`config.mk`:
```
export PLATFORM = ihp-sg13g2
export DESIGN_NAME = buffer_uart_tx
export DESIGN_NICKNAME = d
export VERILOG_FILES = /design/src/rtl/buffer_uart_tx_pkg.sv /design/src/rtl/buffer_uart_tx_uart_byte_tx.sv /design/src/rtl/buffer_uart_tx.sv
export SDC_FILE = /design/constraint.sdc
export NUM_CORES = 1
export LEC_CHECK = 0
export ABC_AREA = 1
export BUFFER_PORTS_ARGS = -buffer_cell sg13g2_buf_2
export CORE_ASPECT_RATIO = 0.8
export CORE_MARGIN = 30
export CORE_UTILIZATION = 30
export CTS_CLUSTER_SIZE = 8
export DETAILED_ROUTE_END_ITERATION = 10
export PLACE_DENSITY = 0.49
export SYNTH_ARGS = -nofsm -noshare
export SYNTH_HDL_FRONTEND = slang
export SYNTH_SLANG_ARGS = --single-unit
export TNS_END_PERCENT = 10
```
`constraint.sdc`:
```
create_clock -name clk -period 1.57 [get_ports clk]
set_clock_uncertainty 0.2 [all_clocks]
set_input_delay 0.2355 -clock clk [delete_from_list [all_inputs] [get_ports clk]]
set_output_delay 0.2355 -clock clk [all_outputs]
set_load 0.05 [all_outputs]
```
`src/rtl/buffer_uart_tx_pkg.sv`:
```
// Shared definitions for the buffer-to-UART bridge: state encodings, UART frame constants
// and the word width shared with the sample buffer.
package buffer_uart_tx_pkg;

  localparam int DEFAULT_DATA_WIDTH = 32;

  localparam int   BITS_PER_BYTE = 8;
  localparam logic START_BIT     = 1'b0;
  localparam logic STOP_BIT      = 1'b1;

  localparam logic [2:0] ST_IDLE   = 3'd0;
  localparam logic [2:0] ST_FETCH  = 3'd1;
  localparam logic [2:0] ST_GUARD  = 3'd2;
  localparam logic [2:0] ST_START  = 3'd3;
  localparam logic [2:0] ST_DATA   = 3'd4;
  localparam logic [2:0] ST_STOP   = 3'd5;
  localparam logic [2:0] ST_PARITY = 3'd6;
  localparam logic [2:0] ST_SEND   = 3'd7;

  // Word-level sequencing; W_SEND covers the whole time the byte transmitter is busy.
  typedef enum logic [2:0] {
    W_IDLE  = ST_IDLE,
    W_FETCH = ST_FETCH,
    W_GUARD = ST_GUARD,
    W_SEND  = ST_SEND
  } word_state_e;

  typedef enum logic [2:0] {
    B_IDLE   = ST_IDLE,
    B_START  = ST_START,
    B_DATA   = ST_DATA,
    B_PARITY = ST_PARITY,
    B_STOP   = ST_STOP
  } byte_state_e;

  // Even parity: the extra bit makes the total count of ones even.
  function automatic logic even_parity(input logic [BITS_PER_BYTE-1:0] b);
    return ^b;
  endfunction

endpackage

```
`src/rtl/buffer_uart_tx_uart_byte_tx.sv`:
```
// Single-byte UART transmitter (8N1, or 8E1 when UART_PARITY_EN is defined).
// A start request on the last stop-bit cycle chains the next frame with no idle gap.
module uart_byte_tx
  import buffer_uart_tx_pkg::*;
#(
  parameter int CLKS_PER_BIT = 868,
  parameter int CNT_W        = 10
) (
  input  logic                     clk,
  input  logic                     rst,
  input  logic                     start,
  input  logic [BITS_PER_BYTE-1:0] data,
  output logic                     byte_done,
  output logic                     tx
);

  localparam int               BIT_IDX_W = $clog2(BITS_PER_BYTE);
  localparam logic [CNT_W-1:0] LAST_CNT  = CNT_W'(CLKS_PER_BIT - 1);
  localparam logic [BIT_IDX_W-1:0] LAST_BIT = BIT_IDX_W'(BITS_PER_BYTE - 1);

  byte_state_e              state_q, state_d;
  logic [CNT_W-1:0]         cnt_q, cnt_d;
  logic [BIT_IDX_W-1:0]     bit_idx_q, bit_idx_d;
  logic [BITS_PER_BYTE-1:0] data_q, data_d;
  logic                     tx_q, tx_d;
  logic                     last_tick;

  assign last_tick = (cnt_q == LAST_CNT);

  // NOTE: every signal written here gets a default first, so no path leaves it unassigned and no latch is inferred.
  always_comb begin
    state_d   = state_q;
    bit_idx_d = bit_idx_q;
    data_d    = data_q;
    byte_done = 1'b0;

    case (state_q)
      B_IDLE: begin
        if (start) begin
          data_d  = data;
          state_d = B_START;
        end
      end
      B_START: begin
        if (last_tick) begin
          bit_idx_d = '0;
          state_d   = B_DATA;
        end
      end
      B_DATA: begin
        if (last_tick) begin
          if (bit_idx_q == LAST_BIT) begin
`ifdef UART_PARITY_EN
            state_d = B_PARITY;
`else
            state_d = B_STOP;
`endif
          end else begin
            bit_idx_d = bit_idx_q + 1'b1;
          end
        end
      end
      B_PARITY: begin
        if (last_tick) state_d = B_STOP;
      end
      B_STOP: begin
        if (last_tick) begin
          byte_done = 1'b1;
          if (start) begin
            data_d  = data;
            state_d = B_START;
          end else begin
            state_d = B_IDLE;
          end
        end
      end
      default: state_d = B_IDLE;
    endcase

    // Counter reloads on every state entry and on every bit boundary inside DATA.
    if (state_q == B_IDLE || last_tick) cnt_d = '0;
    else                                cnt_d = cnt_q + 1'b1;

    // Line level is registered from the next state so tx never glitches.
    case (state_d)
      B_START:  tx_d = START_BIT;
      B_DATA:   tx_d = data_d[bit_idx_d];
      B_PARITY: tx_d = even_parity(data_d);
      default:  tx_d = STOP_BIT;
    endcase
  end

  // NOTE: non-blocking assignments make every flop update from pre-edge values, independent of statement order.
  always_ff @(posedge clk or negedge rst) begin
    if (!rst) begin
      state_q   <= B_IDLE;
      cnt_q     <= '0;
      bit_idx_q <= '0;
      data_q    <= '0;
      tx_q      <= STOP_BIT;
    end else begin
      state_q   <= state_d;
      cnt_q     <= cnt_d;
      bit_idx_q <= bit_idx_d;
      data_q    <= data_d;
      tx_q      <= tx_d;
    end
  end

  assign tx = tx_q;

endmodule

```
`src/rtl/buffer_uart_tx.sv`:
```
// Pops words from the sample buffer and sends each as DATA_WIDTH/8 UART frames, MSB byte first.
// Build option: define UART_PARITY_EN for 8E1 frames instead of 8N1.
module buffer_uart_tx
  import buffer_uart_tx_pkg::*;
#(
  parameter int DATA_WIDTH   = DEFAULT_DATA_WIDTH,
  parameter int CLKS_PER_BIT = 868,
  parameter int CNT_W        = 10
) (
  input  logic                  clk,
  input  logic                  rst,
  input  logic [DATA_WIDTH-1:0] word_in,
  input  logic                  word_valid,
  output logic                  word_read,
  output logic                  tx,
  output logic                  busy,
  output logic [15:0]           words_sent
);

  localparam int NUM_BYTES  = DATA_WIDTH / BITS_PER_BYTE;
  localparam int BYTE_IDX_W = (NUM_BYTES > 1) ? $clog2(NUM_BYTES) : 1;
  localparam logic [BYTE_IDX_W-1:0] LAST_BYTE = BYTE_IDX_W'(NUM_BYTES - 1);

  word_state_e           state_q, state_d;
  logic [DATA_WIDTH-1:0] shreg_q, shreg_d;
  logic [BYTE_IDX_W-1:0] byte_idx_q, byte_idx_d;
  logic                  word_read_q, word_read_d;
  logic                  busy_q, busy_d;
  logic [15:0]           words_sent_q, words_sent_d;

  logic                     byte_start;
  logic                     byte_done;
  logic [BITS_PER_BYTE-1:0] byte_data;

  // The byte transmitter latches the top byte on byte_start, and the word shifts at the same time.
  assign byte_data = shreg_q[DATA_WIDTH-1 -: BITS_PER_BYTE];

  always_comb begin
    state_d      = state_q;
    shreg_d      = shreg_q;
    byte_idx_d   = byte_idx_q;
    word_read_d  = 1'b0;
    busy_d       = busy_q;
    words_sent_d = words_sent_q;
    byte_start   = 1'b0;

    case (state_q)
      W_IDLE: begin
        if (word_valid) begin
          shreg_d     = word_in;
          word_read_d = 1'b1;
          busy_d      = 1'b1;
          byte_idx_d  = '0;
          state_d     = W_FETCH;
        end
      end
      W_FETCH: state_d = W_GUARD;
      // word_valid may still show the popped word here, so it is deliberately not looked at.
      W_GUARD: begin
        byte_start = 1'b1;
        shreg_d    = shreg_q << BITS_PER_BYTE;
        state_d    = W_SEND;
      end
      W_SEND: begin
        if (byte_done) begin
          if (byte_idx_q == LAST_BYTE) begin
            words_sent_d = words_sent_q + 16'd1;
            busy_d       = 1'b0;
            state_d      = W_IDLE;
          end else begin
            byte_idx_d = byte_idx_q + 1'b1;
            byte_start = 1'b1;
            shreg_d    = shreg_q << BITS_PER_BYTE;
          end
        end
      end
      default: state_d = W_IDLE;
    endcase
  end

  always_ff @(posedge clk or negedge rst) begin
    if (!rst) begin
      state_q      <= W_IDLE;
      shreg_q      <= '0;
      byte_idx_q   <= '0;
      word_read_q  <= 1'b0;
      busy_q       <= 1'b0;
      words_sent_q <= '0;
    end else begin
      state_q      <= state_d;
      shreg_q      <= shreg_d;
      byte_idx_q   <= byte_idx_d;
      word_read_q  <= word_read_d;
      busy_q       <= busy_d;
      words_sent_q <= words_sent_d;
    end
  end

  uart_byte_tx #(
    .CLKS_PER_BIT(CLKS_PER_BIT),
    .CNT_W       (CNT_W)
  ) u_byte_tx (
    .clk      (clk),
    .rst      (rst),
    .start    (byte_start),
    .data     (byte_data),
    .byte_done(byte_done),
    .tx       (tx)
  );

  assign word_read  = word_read_q;
  assign busy       = busy_q;
  assign words_sent = words_sent_q;

endmodule

```
; ---- After elaboration in Yosys (flattened, before gate mapping)
; Index checks and enable logic that the tools add are counted.
[totals]
latch_bits = 0
memories = 0
reg_bits = 80
in_bits = 35
ramBits = 0
romBits = 0
[op_classes]
add_sub_neg = 4
muxes = 42
mul = 0
n_bitwise = 0
n_lt_le_gt_ge = 1
n_reduce_logical = 11
eq_ne = 17
n_div = 0
n_shift = 0
[op_table]
columns = op, n
row1 = $mux 32, 3
row2 = $pmux 32 s3, 1
row3 = $mux 3, 12
row4 = $eq 3x3->1 const B, 7
row5 = $add 16x1->16 const B, 1
row6 = $mux 8, 2
row7 = $pmux 8 s2, 1
row8 = $pmux 3 s5, 1
row9 = $pmux 3 s4, 1
row10 = $reduce_and 4->1, 3
row11 = $add 10x1->10 const B, 1
row12 = $eq 10x10->1 const B, 1
row13 = $mux 1, 10
row14 = $mux 10, 1
row15 = $eq 3x2->1 const B, 3
row16 = $mux 2, 4
row17 = $ne 2x2->1 const B, 4
row18 = $reduce_xor 8->1, 1
row19 = $logic_not 3->1, 2
row20 = $pmux 3 s2, 1
row21 = $reduce_and 3->1, 2
row22 = $lt 3x4->1 const B, 1
row23 = $pmux 1 s2, 2
row24 = $pmux 2 s2, 1
row25 = 9 further kinds, 9

; ---- Depth between registers and ports, before layout
[depth]
word_depth = 11
mapped_depth = 18
mapped_depth_nobuf = 16

; ---- By module
; Synthesis repeated with hierarchy kept, for this count alone.
[hier_totals]
cells_unflattened = 481
area_unflattened_um2 = 7279.4
[by_module_without_submodules]
columns = mod, instances, area_each_um2, cells_each
row1 = buffer_uart_tx, 1, 4590.4, 283
row2 = uart_byte_tx, 1, 2688.9, 198

; ---- Worst setup path before layout
; OpenSTA, ideal clock, no wires.
[synth_path]
path_type = reg-to-reg
from = reg words_sent_q[0] (netlist: words_sent[0])
to = reg words_sent_q[15] (netlist: words_sent[15])
required_time_ns = 1.241
arrival_ns = 1.401
setup_time_ns = 0.129
path_buffers = 0
setup_slack_ns = -0.160
stages_incl_launch_ff = 13
synth_period_minus_slack_ns = 1.730
path_cell_list = dfrbpq_1 -> nand3_1 -> nand2b_1 -> nor2_1 -> nand3_1 -> inv_1 -> nand4_1 -> nor2b_1 -> nand3_1 -> inv_1 -> nand3_1 -> nor2b_1 -> xor2_1
[synth_via]
elab_chain_cells = 1
[synth_rtl]
columns = element, line_no
row1 = "start, declared", buffer_uart_tx.sv:29  ; logic [15:0] words_sent_q, words_sent_d;
row2 = "start signal, assigned", buffer_uart_tx.sv:95  ; words_sent_q <= words_sent_d;
row3 = $add 16x1->16, buffer_uart_tx.sv:67  ; words_sent_d = words_sent_q + 16'd1;
; Every way passes these cells.
; A chain may end at the register's enable or synchronous reset.

; ---- Worst setup path after layout
[layout_path]
from = reg u_byte_tx.cnt_q[5]
to = reg u_byte_tx.data_q[5]
[layout_via]
elab_chain_cells = 8
[layout_rtl]
columns = element, line_no
row1 = "start, declared", buffer_uart_tx_uart_byte_tx.sv:22  ; logic [CNT_W-1:0] cnt_q, cnt_d;
row2 = "start signal, assigned", buffer_uart_tx_uart_byte_tx.sv:103  ; cnt_q <= cnt_d;
row3 = $eq 10x10->1 (*), buffer_uart_tx_uart_byte_tx.sv:28  ; assign last_tick = (cnt_q == LAST_CNT);
row4 = $mux 1, buffer_uart_tx_uart_byte_tx.sv:67  ; if (last_tick) begin
row5 = $mux 1, buffer_uart_tx_uart_byte_tx.sv:37  ; case (state_q)
row6 = $mux 1, buffer_uart_tx.sv:65  ; if (byte_done) begin
row7 = $pmux 1 s2, buffer_uart_tx.sv:47  ; case (state_q)
row8 = $mux 8, "buffer_uart_tx_uart_byte_tx.sv:39, buffer_uart_tx_uart_byte_tx.sv:69"
row9 = $mux 8, buffer_uart_tx_uart_byte_tx.sv:67
row10 = $pmux 8 s2 (*), buffer_uart_tx_uart_byte_tx.sv:37
row11 = net u_byte_tx.data_d[5], buffer_uart_tx_uart_byte_tx.sv:24  ; logic [BITS_PER_BYTE-1:0] data_q, data_d;
row12 = "end signal, assigned", buffer_uart_tx_uart_byte_tx.sv:105  ; data_q <= data_d;
row13 = "end, declared", buffer_uart_tx_uart_byte_tx.sv:24
; The timed path passes the listed nets; every way through them passes the cells marked *.

==> metrics list <==
- Placeable core area: 0.0248 mm2
- The synthesized netlist devotes 26.7% of its cell area to simple gates.
- After detailed routing, the Metal3 layer carries 7100 um of wire.
- The clock passes through at most 2 buffers.
- Pin placement for this block handled 54 I/O pins.
- By count the netlist is led by 85 x sg13g2_nand2_1, 80 x sg13g2_dfrbpq_1, 71 x sg13g2_inv_1.
- Max capacitance violation total: 0
- Across the VDD grid, the largest voltage drop is 14.0 mV.
- Setup violations remaining at the end of the flow were counted as 24.
- Data on the critical path arrives at its endpoint at 1770 ps.
- In the post-synthesis netlist, the cell with the most instances is sg13g2_nand2_1.
- In this run, distinct cell masters in the synthesized netlist total 28.
- Max Clk Rate: 559 MHz
- Buf/Inv on CP: 7
- In this run, synthesis produced a sequential element count of 80.
* Vias/cell: 5.19
* Die area: 0.0480 mm2
- Transition time at the pin with the least slew margin: 244 ps
- Entering global routing, the biggest net connects 17 pins.
* Most instantiated flip-flop cell in the synthesis netlist: sg13g2_dfrbpq_1
* Metal4 Routed Length: 168 um
- For this configuration, the core starts out at a cell density of 30.5%.
- Of all nets on the critical path, the largest fanout is 4.
* Crit path from: u_byte_tx.cnt_q[5]
- Of the post-synthesis cell area, the part taken by muxes is 0%.
* First-pass GRT wire length: 24400 um
* Hold_ws: 11.6 ps
- For this run, the number of Yosys warnings is 1.
* Worst EP required: 1550 ps
- Max stage delay cell, worst path: sg13g2_dfrbpq_1
- Largest incremental delay on the critical path: 200 ps
* Drt pass-1 iters: 4
- Total of buffers placed on input and output ports: 53
* Leftover overflow at the end of global routing: 0
- Yosys top cell by area: sg13g2_dfrbpq_1
* Half-perimeter wire length after detailed placement: 11400 um
- Type of destination of the critical path: flip-flop
- The kind of cell with the highest combined delay along the critical path is simple AND/OR/NAND/NOR gates.
- Measured along the x axis, the die boundary spans 238 um.
* Mapped Avg Cell Area: 15.1 um2
- The synthesized netlist devotes 4.03% of its cell area to XOR and XNOR gates.
- Failing checks: max-fanout violations, negative setup slack
* Dominant cells by area after synthesis: sg13g2_dfrbpq_1 52%, sg13g2_nand2_1 8.2%, sg13g2_o21ai_1 6.6%
- Max-fanout violation count: 1
* Critical Path Start Type: flip-flop
- Sum of routed wire segments on Metal2: 7950 um
* Number of well-tap cells placed: 0
* Compound-gate portion of the synthesized area: 8.99%
- Max Slew Vio Count: 0
- The number of antenna diodes in the final layout is 0.
- CTS built an H-tree with a depth of 4.
* Relative area change from synthesis to final layout: 41.8%
* Cell area after synthesis: 0.00757 mm2
- The routed layout has 3845 vias.
- Proportion of layout cells with a drive suffix above 1: 24.7%
* Num CTS Buffers: 17
* Final net count: 763
- Routability-driven placement finished with a final weighted congestion of 0.527.
* PwrDens: 851 mW/mm2
* Area share of the leading cell type in the synthesized netlist: 51.8%
* LEAKAGE: 957 nW
* Kind of path behind the tightest hold check: primary input to flip-flop
- Sequential share of the synthesized area: 51.8%
- Clock tree from TritonCTS: built
- Vias in the first global route: 4079
* Antenna violations before repair: 0
- After clock tree synthesis, the clock-pin slew on the worst setup and hold paths is 30 ps.
* Root buffer cell: sg13g2_buf_8
- RSZ-0062 raised after global routing: true
- Count of mapped cells out of synthesis: 502
* Category of the critical setup timing path: flip-flop to flip-flop
- The run finished, with violations left.
- For this run, the total global-route usage over all layers was measured as 4.37%.
* Fin. Hold Viols: 0
* Min Clock Period, post-route: 1790 ps
* Cell Rows: 37
- RR Startpoint: u_byte_tx.cnt_q[5]
- After detailed routing, the number of remaining DRC violations is 0.
* Startpoint of the most critical hold path: word_in[26]
* Cell-by-cell trace of the critical path: nand2_2 > nor3_2 > nand4_1 > nand2_2 > buf_1 > nand2_1 > nor2b_2 > nand2_1 > nand2_2 > buf_1 > buf_1 > buf_1 > buf_1 > buf_1 > buf_1
- Measured along the y axis, the die boundary spans 202 um.
- Routed wire length: 15200 um
- After synthesis, the largest family of logic cells by area is simple AND/OR/NAND/NOR gates.
- Source-to-sink clock delay at the later pin of the worst-skew pair: 310 ps
- Number of standard cells in the layout, taps in and fillers out: 741
- After the first detailed-routing iteration, the DRC count stood at 163.
* Most frequent cell on the critical path: sg13g2_buf_1
* Remaining max-slew budget at the tightest pin: 90.3%
* Post-route fraction of the period consumed by the critical path: 114%
- The number of placed instances, taps included, is 664.
- After detailed routing, the average wire length per cell comes to 20.5 um.
- In the post-route analysis, the smallest setup slack over all paths is -219 ps.
- Post-synthesis net count: 537
- Residual antenna-violating net count after detailed routing: 0
* Clock sinks: 80
[per-stage QoR]
step                area (um2)  power [mW]  setup TNS, ps  util [%]  worst slack, ps
CTS                      10500        9.00          -1790      42.4             -179
detailed placement        8940        6.28          -2370      36.1             -190
global placement          8940        6.24          -1720      36.1             -152
global route             10700        9.63          -6240      43.3             -391
finish                   10700        9.13           -840      43.3             -219
floorplan                 7570        5.35           -106         -            -54.2
[power by group]
part	total (mW)	internal, mW	switching [mW]
combinational	3.06	1.52	1.54
clock	2.33	1.63	0.698
sequential	3.73	3.60	0.127
[worst paths after layout]
kind	end	slack [ps]	depth (start not counted)
hold reg to reg	words_sent[15]	80	1
setup / recovery	u_byte_tx.data_q[5]	-220	15
setup reg to reg	u_byte_tx.data_q[5]	-220	15
hold / removal	shreg_q[26]	10	5
max in group asynchronous	shreg_q[28]	410	4
min in group asynchronous	u_byte_tx.data_q[5]	360	2
[cell usage in the layout (no fill, tap or decap), drive strengths merged]
cell type	instances
xor2	6
nor2b	9
or2	1
nand2	111
dlygate4sd3	30
buf	229
nand3	28
xnor2	15
nand2b	7
a21o	1
a21oi	18
nor2	45
dfrbpq	80
o21ai	55
nand4	14
nor3	17
nor4	1
inv	74
[registers in the layout, indices dropped and copies added (netlist names)]
| name | count |
|---|---|
| u_byte_tx.tx | 1 |
| words_sent | 16 |
| state_q | 3 |
| u_byte_tx.state_q | 3 |
| u_byte_tx.bit_idx_q | 3 |
| byte_idx_q | 2 |
| word_read | 1 |
| u_byte_tx.cnt_q | 10 |
| busy | 1 |
| shreg_q | 32 |
| u_byte_tx.data_q | 8 |
[cell families (layout without fill, tap and decap cells)]
logic type                after synthesis  after routing
buffers and inverters                  94            333
DFF                                    80             80
AOI/OAI and AO/OA                      74             74
and+or+nand+nor                       233            233
xor gates and xnor gates               21             21
[per-layer routing]
metal | GRT usage [%] | share of wire (%) | vias to the layer above
Metal1 | - | - | 2130
Metal2 | 10.1 | 52 | 1676
Metal3 | 7.63 | 47 | 39
Metal4 | 0 | 1.1 | 0
Metal5 | 0 | 0 | -
[worst reg2reg max path, stage by stage (launching register included)]
cell             delay (ps)
sg13g2_dfrbpq_1         200
sg13g2_nand2_2           70
sg13g2_nor3_2           100
sg13g2_nand4_1          170
sg13g2_nand2_2           90
sg13g2_buf_1             90
sg13g2_nand2_1           80
sg13g2_nor2b_2           80
sg13g2_nand2_1           80
sg13g2_nand2_2           60
sg13g2_buf_1             80
sg13g2_buf_1             80
sg13g2_buf_1             70
sg13g2_buf_1             60
sg13g2_buf_1             70
sg13g2_buf_1             60
[repair_timing]
item,4_1_cts,5_1_grt
setup buffers,6,10
cloned,0,0
endpoints found under the setup margin,38,55
pin swaps,12,13
hold endpoints to repair,30,0
gates resized for setup,24,30
hold buffers,30,0
[cell type report]
| cell class | instances | area, um2 |
|---|---|---|
| fill | 1517 | 14000 |
| sequential | 80 | 3930 |
| multi-input combinational | 328 | 3130 |
| timing repair buffer | 227 | 2400 |
| clock buffer | 32 | 858 |
| inverter | 74 | 410 |
No activity file was read; power rests on OpenSTA's default activity.
